## config.mk

```make
export PLATFORM = asap7
export DESIGN_NAME = serial_comp_rx
export DESIGN_NICKNAME = d
export VERILOG_FILES = /design/src/rtl/serial_comp_rx.sv
export SDC_FILE = /design/constraint.sdc
export NUM_CORES = 1
export LEC_CHECK = 0
export ABC_CLOCK_PERIOD_IN_PS = 840
export BUFFER_PORTS_ARGS = -buffer_cell BUFx2_ASAP7_75t_R
export CAP_MARGIN = 20
export CORE_AREA = 0.5 0.5 4.6 4.8
export CORNER = WC
export DETAILED_ROUTE_END_ITERATION = 10
export DIE_AREA = 0 0 5.1 5.3
export GPL_TIMING_DRIVEN = 0
export PLACE_DENSITY = 0.8
export RECOVER_POWER = 25
export SETUP_SLACK_MARGIN = 5.0
export SLEW_MARGIN = 20
export SYNTH_ARGS = -nofsm -noshare
export SYNTH_HDL_FRONTEND = slang
export SYNTH_SLANG_ARGS = --single-unit
```

## constraint.sdc

```tcl
# times in ps, capacitances in fF
create_clock -name clk_i -period 840 [get_ports clk_i]
set_input_delay 84 -clock clk_i [delete_from_list [all_inputs] [get_ports clk_i]]
set_output_delay 84 -clock clk_i [all_outputs]
set_load 1 [all_outputs]
```

## src/rtl/serial_comp_rx.sv

```systemverilog
// ---------------------------------------------------------------------------
// serial_comp_rx
//   Bit-serial magnitude/equality comparator. Two operands arrive MSB first,
//   one bit pair per accepted beat. After WIDTH beats the block reports
//   eq/gt/lt (unsigned) and pulses done for one cycle.
//
// Ports
//   clk_i        rising-edge clock
//   reset_i      asynchronous, active-high reset
//   start_i      begin a new comparison (sampled only in IDLE or DONE)
//   bit_valid_i  a_bit_i/b_bit_i carry a valid beat this cycle
//   a_bit_i      serial operand A, MSB first
//   b_bit_i      serial operand B, MSB first
//   busy_o       high while a comparison is in progress
//   done_o       one-cycle pulse; results valid from this cycle on
//   eq_o         A == B
//   gt_o         A >  B
//   lt_o         A <  B
// ---------------------------------------------------------------------------
module serial_comp_rx #(
    parameter int unsigned WIDTH = 5
) (
    input  logic clk_i,
    input  logic reset_i,
    input  logic start_i,
    input  logic bit_valid_i,
    input  logic a_bit_i,
    input  logic b_bit_i,
    output logic busy_o,
    output logic done_o,
    output logic eq_o,
    output logic gt_o,
    output logic lt_o
);

    localparam int unsigned CntW = (WIDTH > 1) ? $clog2(WIDTH) : 1;
    localparam logic [CntW-1:0] LastBeat = CntW'(WIDTH - 1);

    typedef enum logic [1:0] {
        StIdle,
        StCompare,
        StDone
    } state_e;

    state_e          state_q, state_d;
    logic [CntW-1:0] cnt_q, cnt_d;
    logic            decided_q, decided_d;
    logic            sign_q, sign_d;   // 1: A greater, 0: A less (valid once decided)
    logic            eq_q, eq_d;
    logic            gt_q, gt_d;
    logic            lt_q, lt_d;

    logic            accept_start;
    logic            decided_now;
    logic            sign_now;

    assign accept_start = start_i && ((state_q == StIdle) || (state_q == StDone));

    // First differing bit pair fixes the order; later beats cannot change it.
    assign decided_now = decided_q | (a_bit_i ^ b_bit_i);
    assign sign_now    = decided_q ? sign_q : a_bit_i;

    always_comb begin
        state_d   = state_q;
        cnt_d     = cnt_q;
        decided_d = decided_q;
        sign_d    = sign_q;
        eq_d      = eq_q;
        gt_d      = gt_q;
        lt_d      = lt_q;

        unique case (state_q)
            StIdle: begin
                if (start_i) begin
                    state_d = StCompare;
                end
            end
            StCompare: begin
                if (bit_valid_i) begin
                    decided_d = decided_now;
                    sign_d    = sign_now;
                    if (cnt_q == LastBeat) begin
                        state_d = StDone;
                        cnt_d   = '0;
                        eq_d    = ~decided_now;
                        gt_d    = decided_now & sign_now;
                        lt_d    = decided_now & ~sign_now;
                    end else begin
                        cnt_d = cnt_q + CntW'(1);
                    end
                end
            end
            StDone: begin
                state_d = start_i ? StCompare : StIdle;
            end
            default: begin
                state_d = StIdle;
            end
        endcase

        // A newly accepted start discards the previous result.
        if (accept_start) begin
            cnt_d     = '0;
            decided_d = 1'b0;
            sign_d    = 1'b0;
            eq_d      = 1'b0;
            gt_d      = 1'b0;
            lt_d      = 1'b0;
        end
    end

    always_ff @(posedge clk_i or posedge reset_i) begin
        if (reset_i) begin
            state_q   <= StIdle;
            cnt_q     <= '0;
            decided_q <= 1'b0;
            sign_q    <= 1'b0;
            eq_q      <= 1'b0;
            gt_q      <= 1'b0;
            lt_q      <= 1'b0;
        end else begin
            state_q   <= state_d;
            cnt_q     <= cnt_d;
            decided_q <= decided_d;
            sign_q    <= sign_d;
            eq_q      <= eq_d;
            gt_q      <= gt_d;
            lt_q      <= lt_d;
        end
    end

    assign busy_o = (state_q == StCompare);
    assign done_o = (state_q == StDone);
    assign eq_o   = eq_q;
    assign gt_o   = gt_q;
    assign lt_o   = lt_q;

endmodule

```

==> results.ini, run 1 <==
[status]
status = completed

[setup_path]
path_class = reg -> reg
crit_slowest_cell = OR5x2
endpoint_kind = flip-flop
worst_ep_required_time_ps = 895
cpPeakStageDelay_ps = 109
worstPathMaxFanout = 5
crit_path_start_kind = flip-flop
path_cells = INVx2 -> OR5x2 -> INVx5 -> NAND2x1 -> OA211x2 -> BUFx6f
cp.arrival_ps = 422

[floorplanning]
die_x_um = 5.10
num_io_pins = 11
row_count = 15
dieArea_um2 = 27.0
die_h_um = 5.30
core_area_um2 = 16.4
initial_utilization_pct = 50.3

[synthesis]
synth.area.top_cells = DFFASRHQNx1, NAND2x1, AND2x2
synth-seq-cells = 10
netlist_instances = 61
synth_cell_type_count = 21
yosys_warnings = 1
seq_area_frac_synth_pct = 45.9
yosys.area.top_type = DFFASRHQNx1
synth_top_area_share_pct = 45.9
synth_area_um2 = 8.25
syn_avg_cell_area_um2 = 0.135

[hold_path]
hold_class = in -> async

[sta]
layout_min_cycle_time_ps = 367
finalCritPeriodShare_pct = 43.7
drv_slew = 0
setup_viol = 0
fin_ws_ps = 473
fmax_mhz = 2720
rsz0062_at_grt = no
finClkSkew_ps = 5.09
worst_slew_pin_slew_ps = 132
slew_headroom_pct = 58.8
hold_viol = 0
tns_ps = 0

[route]
wl_um = 128
drt_iter0_drc = 7
avgRoutedWirePerCell_um = 1.13
postRouteAntennaNets = 0
vias = 566
drcViolationCount = 0
drt_pass1_iterations = 2
via_per_inst = 5.01

[cts]
cts_setup_buffers = 0
cts.path.max_buffers = 2
clk_pin_slew_ps = 29
clk_latency_ps = 58
clock-sinks = 10
cts_tree = built
numCtsBuffers = 3
ctsRootBufferMaster = BUFx2
cts_resized = 0
cts_hold_buf = 0
htree_num_levels = 1

[power]
power_uw = 56.3
power_frac_seq_pct = 38.8
power.density_nw_per_um2 = 5380
power.switching_fraction_pct = 34.9
cellLeakagePower_nw = 98.9
power.switching_uw = 19.6
combPwrFrac_pct = 50.0
ir_worst_vdd_v = 0.00140
clkPwrFrac_pct = 11.2
p_int_uw = 36.6

[placed_design]
dp_slack_ps = 469
dpl_cell_area_um2 = 10.2
placed_cells = 110
place_hpwl_um = 100
place.gp.congestion = 0.489
port_buffers = 10

[final_layout]
area_growth_pct = 26.9
post-route-cell-area_um2 = 10.5
stdcell_count = 113
antenna_cells = 0
layout-drive-gt1-share_pct = 38.6
final_common_cell = BUFx2
layout_common_cells = BUFx2, DFFASRHQNx1, TIEHIx1
fin_nets = 91

[global_routing]
grt_use_total_pct = 6.97
grt_first_pass_wirelength_um = 213
grt_pass1_vias = 539
grt-ovfl-total = 0
grt_max_degree = 11

[flow_run]
drv_cap = 0

-- logic make-up after synthesis --
kind of cell,synth area share [%]
xor+xnor,3.89
other cells,0.530
buf+inv,11.1
flops,45.9
simple gates,24.6
compound gates,14.0
-- path summary, 6_finish.rpt --
check | from | endpoint | slack, ps | depth (start not counted)
worst max-delay path | cnt_q[0] | eq_o | 473 | 6
worst min-delay path | reset_i | sign_q | 52 | 2
worst max register to register | cnt_q[0] | eq_o | 473 | 6
worst min register to register | gt_o | gt_o | 121 | 3
max in group asynchronous | reset_i | cnt_q[1] | 753 | 2
min in group clk_i | start_i | state_q[0] | 60 | 2
-- through the flow --
step	hold slack [ps]	util [%]
after floorplan	88.6	-
after global placement	120	62.5
after detailed placement	120	62.5
after CTS	53.2	63.8
after global routing	54.1	63.8
final	51.9	63.8
-- critical path: cells and delay by family (launching register included) --
kind / cells / cell delay, ps
DFF: 1 / 108
buffers and inverters: 3 / 73
AOI/OAI and AO/OA: 1 / 59
and+or+nand+nor: 2 / 123
-- cell usage after synthesis --
library cell,instances
AO32x1,2
NAND2x1,7
AND4x2,1
INVx1,9
OA21x2,2
AO21x1,4
AND3x1,2
INVx5,1
TIEHIx1,1
NOR2x1,3
INVx2,1
OA211x2,2
DFFASRHQNx1,10
XNOR2x2,2
OR3x1,2
AND2x2,5
AND5x1,1
AO22x1,1
OR5x2,1
BUFx2,3
BUFx6f,1
-- cell type report --
type | count | area (µm²)
sequential | 10 | 3.79
buffer | 4 | 0.365
timing repair buffer | 10 | 0.729
multi-input combinational | 35 | 3.50
inverter | 11 | 0.554
tie | 10 | 0.437
tap | 30 | 0.875
fill | 110 | 5.93
clock buffer | 3 | 0.219
-- power groups by stage --
stage	combinational [mW]	clock, mW	sequential, mW
2_1_floorplan	0.0236	0	0.0215
3_3_place_gp	0.0277	0	0.0219
3_5_place_dp	0.0280	0	0.0221
4_1_cts	0.0282	0.00644	0.0219
5_1_grt	0.0295	0.00685	0.0222
6_report	0.0282	0.00632	0.0218
-- flip-flops by register name, summed over array words and instances (netlist names) --
| signal | flops |
|---|---|
| state_q | 2 |
| cnt_q | 3 |
| sign_q | 1 |
| eq_o | 1 |
| lt_o | 1 |
| decided_q | 1 |
| gt_o | 1 |
-- per-layer routing --
metal	GRT usage, %	vias up	wire length [µm]
M7	0	-	0
M6	0	0	0
M5	4.49	0	4
M4	2.65	9	7
M3	12.6	22	67
M2	15.0	304	48
M1	-	231	-
No activity file was read; power rests on OpenSTA's default activity.
==> run 2: changes to the inputs <==
Settings changed: ABC_CLOCK_PERIOD_IN_PS 840 to 320, CORE_AREA 0.5 0.5 4.6 4.8 to not set, CORE_MARGIN set to 0.5, CORE_UTILIZATION set to 48, DIE_AREA 0 0 5.1 5.3 to not set.
Clock period 840 ps to 320 ps, I/O delays scaled along.
==> results.ini, run 2 (synthesis results as in run 1) <==
[floorplanning]
initial_utilization_pct = 49.6  ; -0.66 points
core_area_um2 = 16.6  ; +1.3%
die_x_um = 5.15  ; +0.90%
die_h_um = 5.15  ; -2.9%
dieArea_um2 = 26.5  ; -2.0%
row_count = 15  ; unchanged
num_io_pins = 11  ; unchanged

[final_layout]
seq_area_um2 = 3.79  ; unchanged
top_regs = cnt_q x3, state_q x2
area_growth_pct = 38.3
largest_reg_flops = 3  ; unchanged
top_register = cnt_q
multi_input_area_um2 = 3.69  ; +5.4%
layout-drive-gt1-share_pct = 50.5  ; +12 points
layout_common_cells = BUFx2, DFFASRHQNx1, TIEHIx1
fillers = 93  ; -15%
antenna_cells = 0  ; unchanged
fin_nets = 98  ; +7.7%
final_common_cell = BUFx2

[sta]
drv_slew = 0  ; unchanged
worst_slew_pin_slew_ps = 128  ; -3.52 ps
hold_viol = 0  ; unchanged
slew_headroom_pct = 59.9  ; +1.1 points
finalCritPeriodShare_pct = 100  ; +56 points
tns_ps = -0.750  ; -0.750 ps
rsz0062_at_grt = yes
setup_viol = 2  ; +2
fmax_mhz = 3120  ; +15%
fin_ws_ps = -0.403  ; -473 ps
finClkSkew_ps = 3.75  ; -1.34 ps
layout_min_cycle_time_ps = 320  ; -46.7 ps

[flow_run]
drv_cap = 0  ; unchanged

[power]
cellLeakagePower_nw = 111  ; +12%
power.density_nw_per_um2 = 14700  ; +170%
ir_worst_vdd_v = 0.00409  ; +190%

[global_routing]
grt_first_pass_wirelength_um = 245  ; +15%
grt-ovfl-total = 0  ; unchanged
grt_max_degree = 11  ; unchanged
grt_use_total_pct = 7.50  ; +0.54 points
grt_pass1_vias = 589  ; +9.3%

[setup_path]
endpoint_kind = flip-flop
cpPeakStageDelay_ps = 115  ; +5 ps
worst_ep_required_time_ps = 375  ; -519 ps
path_class = reg -> reg
worstPathMaxFanout = 5  ; unchanged
path_cells = INVx2 -> OR5x2 -> INVx5 -> NAND2x1 -> OA211x2
cp.arrival_ps = 376  ; -46 ps
crit_path_start_kind = flip-flop
crit_slowest_cell = OR5x2

[route]
wl_m2_um = 51  ; +6.3%
wl_m4_um = 9  ; +29%
drt_iter0_drc = 4  ; -3
vias = 621  ; +9.7%
wl_m3_um = 73  ; +9.0%
avgRoutedWirePerCell_um = 1.16  ; +2.1%
wl_um = 140  ; +9.4%
via_per_inst = 5.13  ; +2.5%
drt_pass1_iterations = 2  ; unchanged
drcViolationCount = 0  ; unchanged
postRouteAntennaNets = 0  ; unchanged

[cts]
cts_tree = built
numCtsBuffers = 3  ; unchanged
clk_pin_slew_ps = 31  ; +2 ps
htree_num_levels = 1  ; unchanged
cts.path.max_buffers = 2  ; unchanged
ctsRootBufferMaster = BUFx2
clock-sinks = 10  ; unchanged
clk_latency_ps = 59  ; about the same

[placed_design]
dp_slack_ps = -35.7  ; -504 ps
port_buffers = 10  ; unchanged
place_hpwl_um = 101  ; +1.3%
place.gp.congestion = 0.485  ; -0.80%

[status]
violations = negative setup slack
status = complete, but fails checks

[hold_path]
hold_class = in -> reg

-- run 2: worst paths after layout --
check / end / slack [ps] / cells past startpoint / from
min: state_q[0] / 7 / 2 / start_i
max in group asynchronous: cnt_q[1] / 262 / 3 / reset_i
max reg2reg: eq_o / -0.4 / 5 / cnt_q[0]
max: eq_o / -0.4 / 5 / cnt_q[0]
min in group asynchronous: gt_o / 24 / 3 / reset_i
min reg2reg: lt_o / 112 / 2 / lt_o
-- run 2: layout make-up --
cell class / count / share of cell area, %
Clock buffer: 4 / 3.45
Inverter: 11 / 5.11
Multi-Input combinational cell: 35 / 32.3
Sequential cell: 10 / 33.2
Tap cell: 30 / 7.66
Tie cell: 10 / 3.83
Timing Repair Buffer: 21 / 14.4
-- run 2: timing repair --
| item | CTS | global route |
|---|---|---|
| pin swaps | 9 | 6 |
| setup endpoints to repair | 5 | 7 |
| endpoints found under the hold margin | 10 | 0 |
| hold buffers | 1 | 0 |
| resized for setup | 3 | 4 |
| setup buffers | 7 | 3 |
-- run 2: routing by layer --
metal / GRT usage, % / up-vias / share of wire [%]
M7: 0 / - / 0
M6: 0 / 0 / 0
M5: 4.93 / 0 / 4.3
M4: 2.69 / 9 / 6.4
M3: 14.4 / 28 / 52
M2: 15.0 / 338 / 36
M1: - / 246 / -
-- run 2: critical path: cells and delay by family (launching register included) --
family,cells,cell delay [ps]
AOI/OAI and AO/OA,1,53
DFF,1,96
and+or+nand+nor,2,127
buffers and inverters,2,39
-- run 2: power by group --
| group | switching, mW | internal, mW | total (mW) |
|---|---|---|---|
| Sequential | 0.00960 | 0.0456 | 0.0552 |
| Clock | 0.0103 | 0.0156 | 0.0259 |
| Combinational | 0.0372 | 0.0495 | 0.0867 |
-- run 2: per-stage QoR --
stage	total power [mW]	instances	instance area (µm²)	utilization [%]	hold WS, ps
after floorplan	0.118	70	8.65	-	36.6
after global placement	0.130	110	10.2	61.7	71.0
after detailed placement	0.132	110	10.2	61.7	70.7
after CTS	0.161	118	11.1	66.5	5.01
after global routing	0.174	121	11.4	68.7	7.96
final	0.168	121	11.4	68.7	7.17
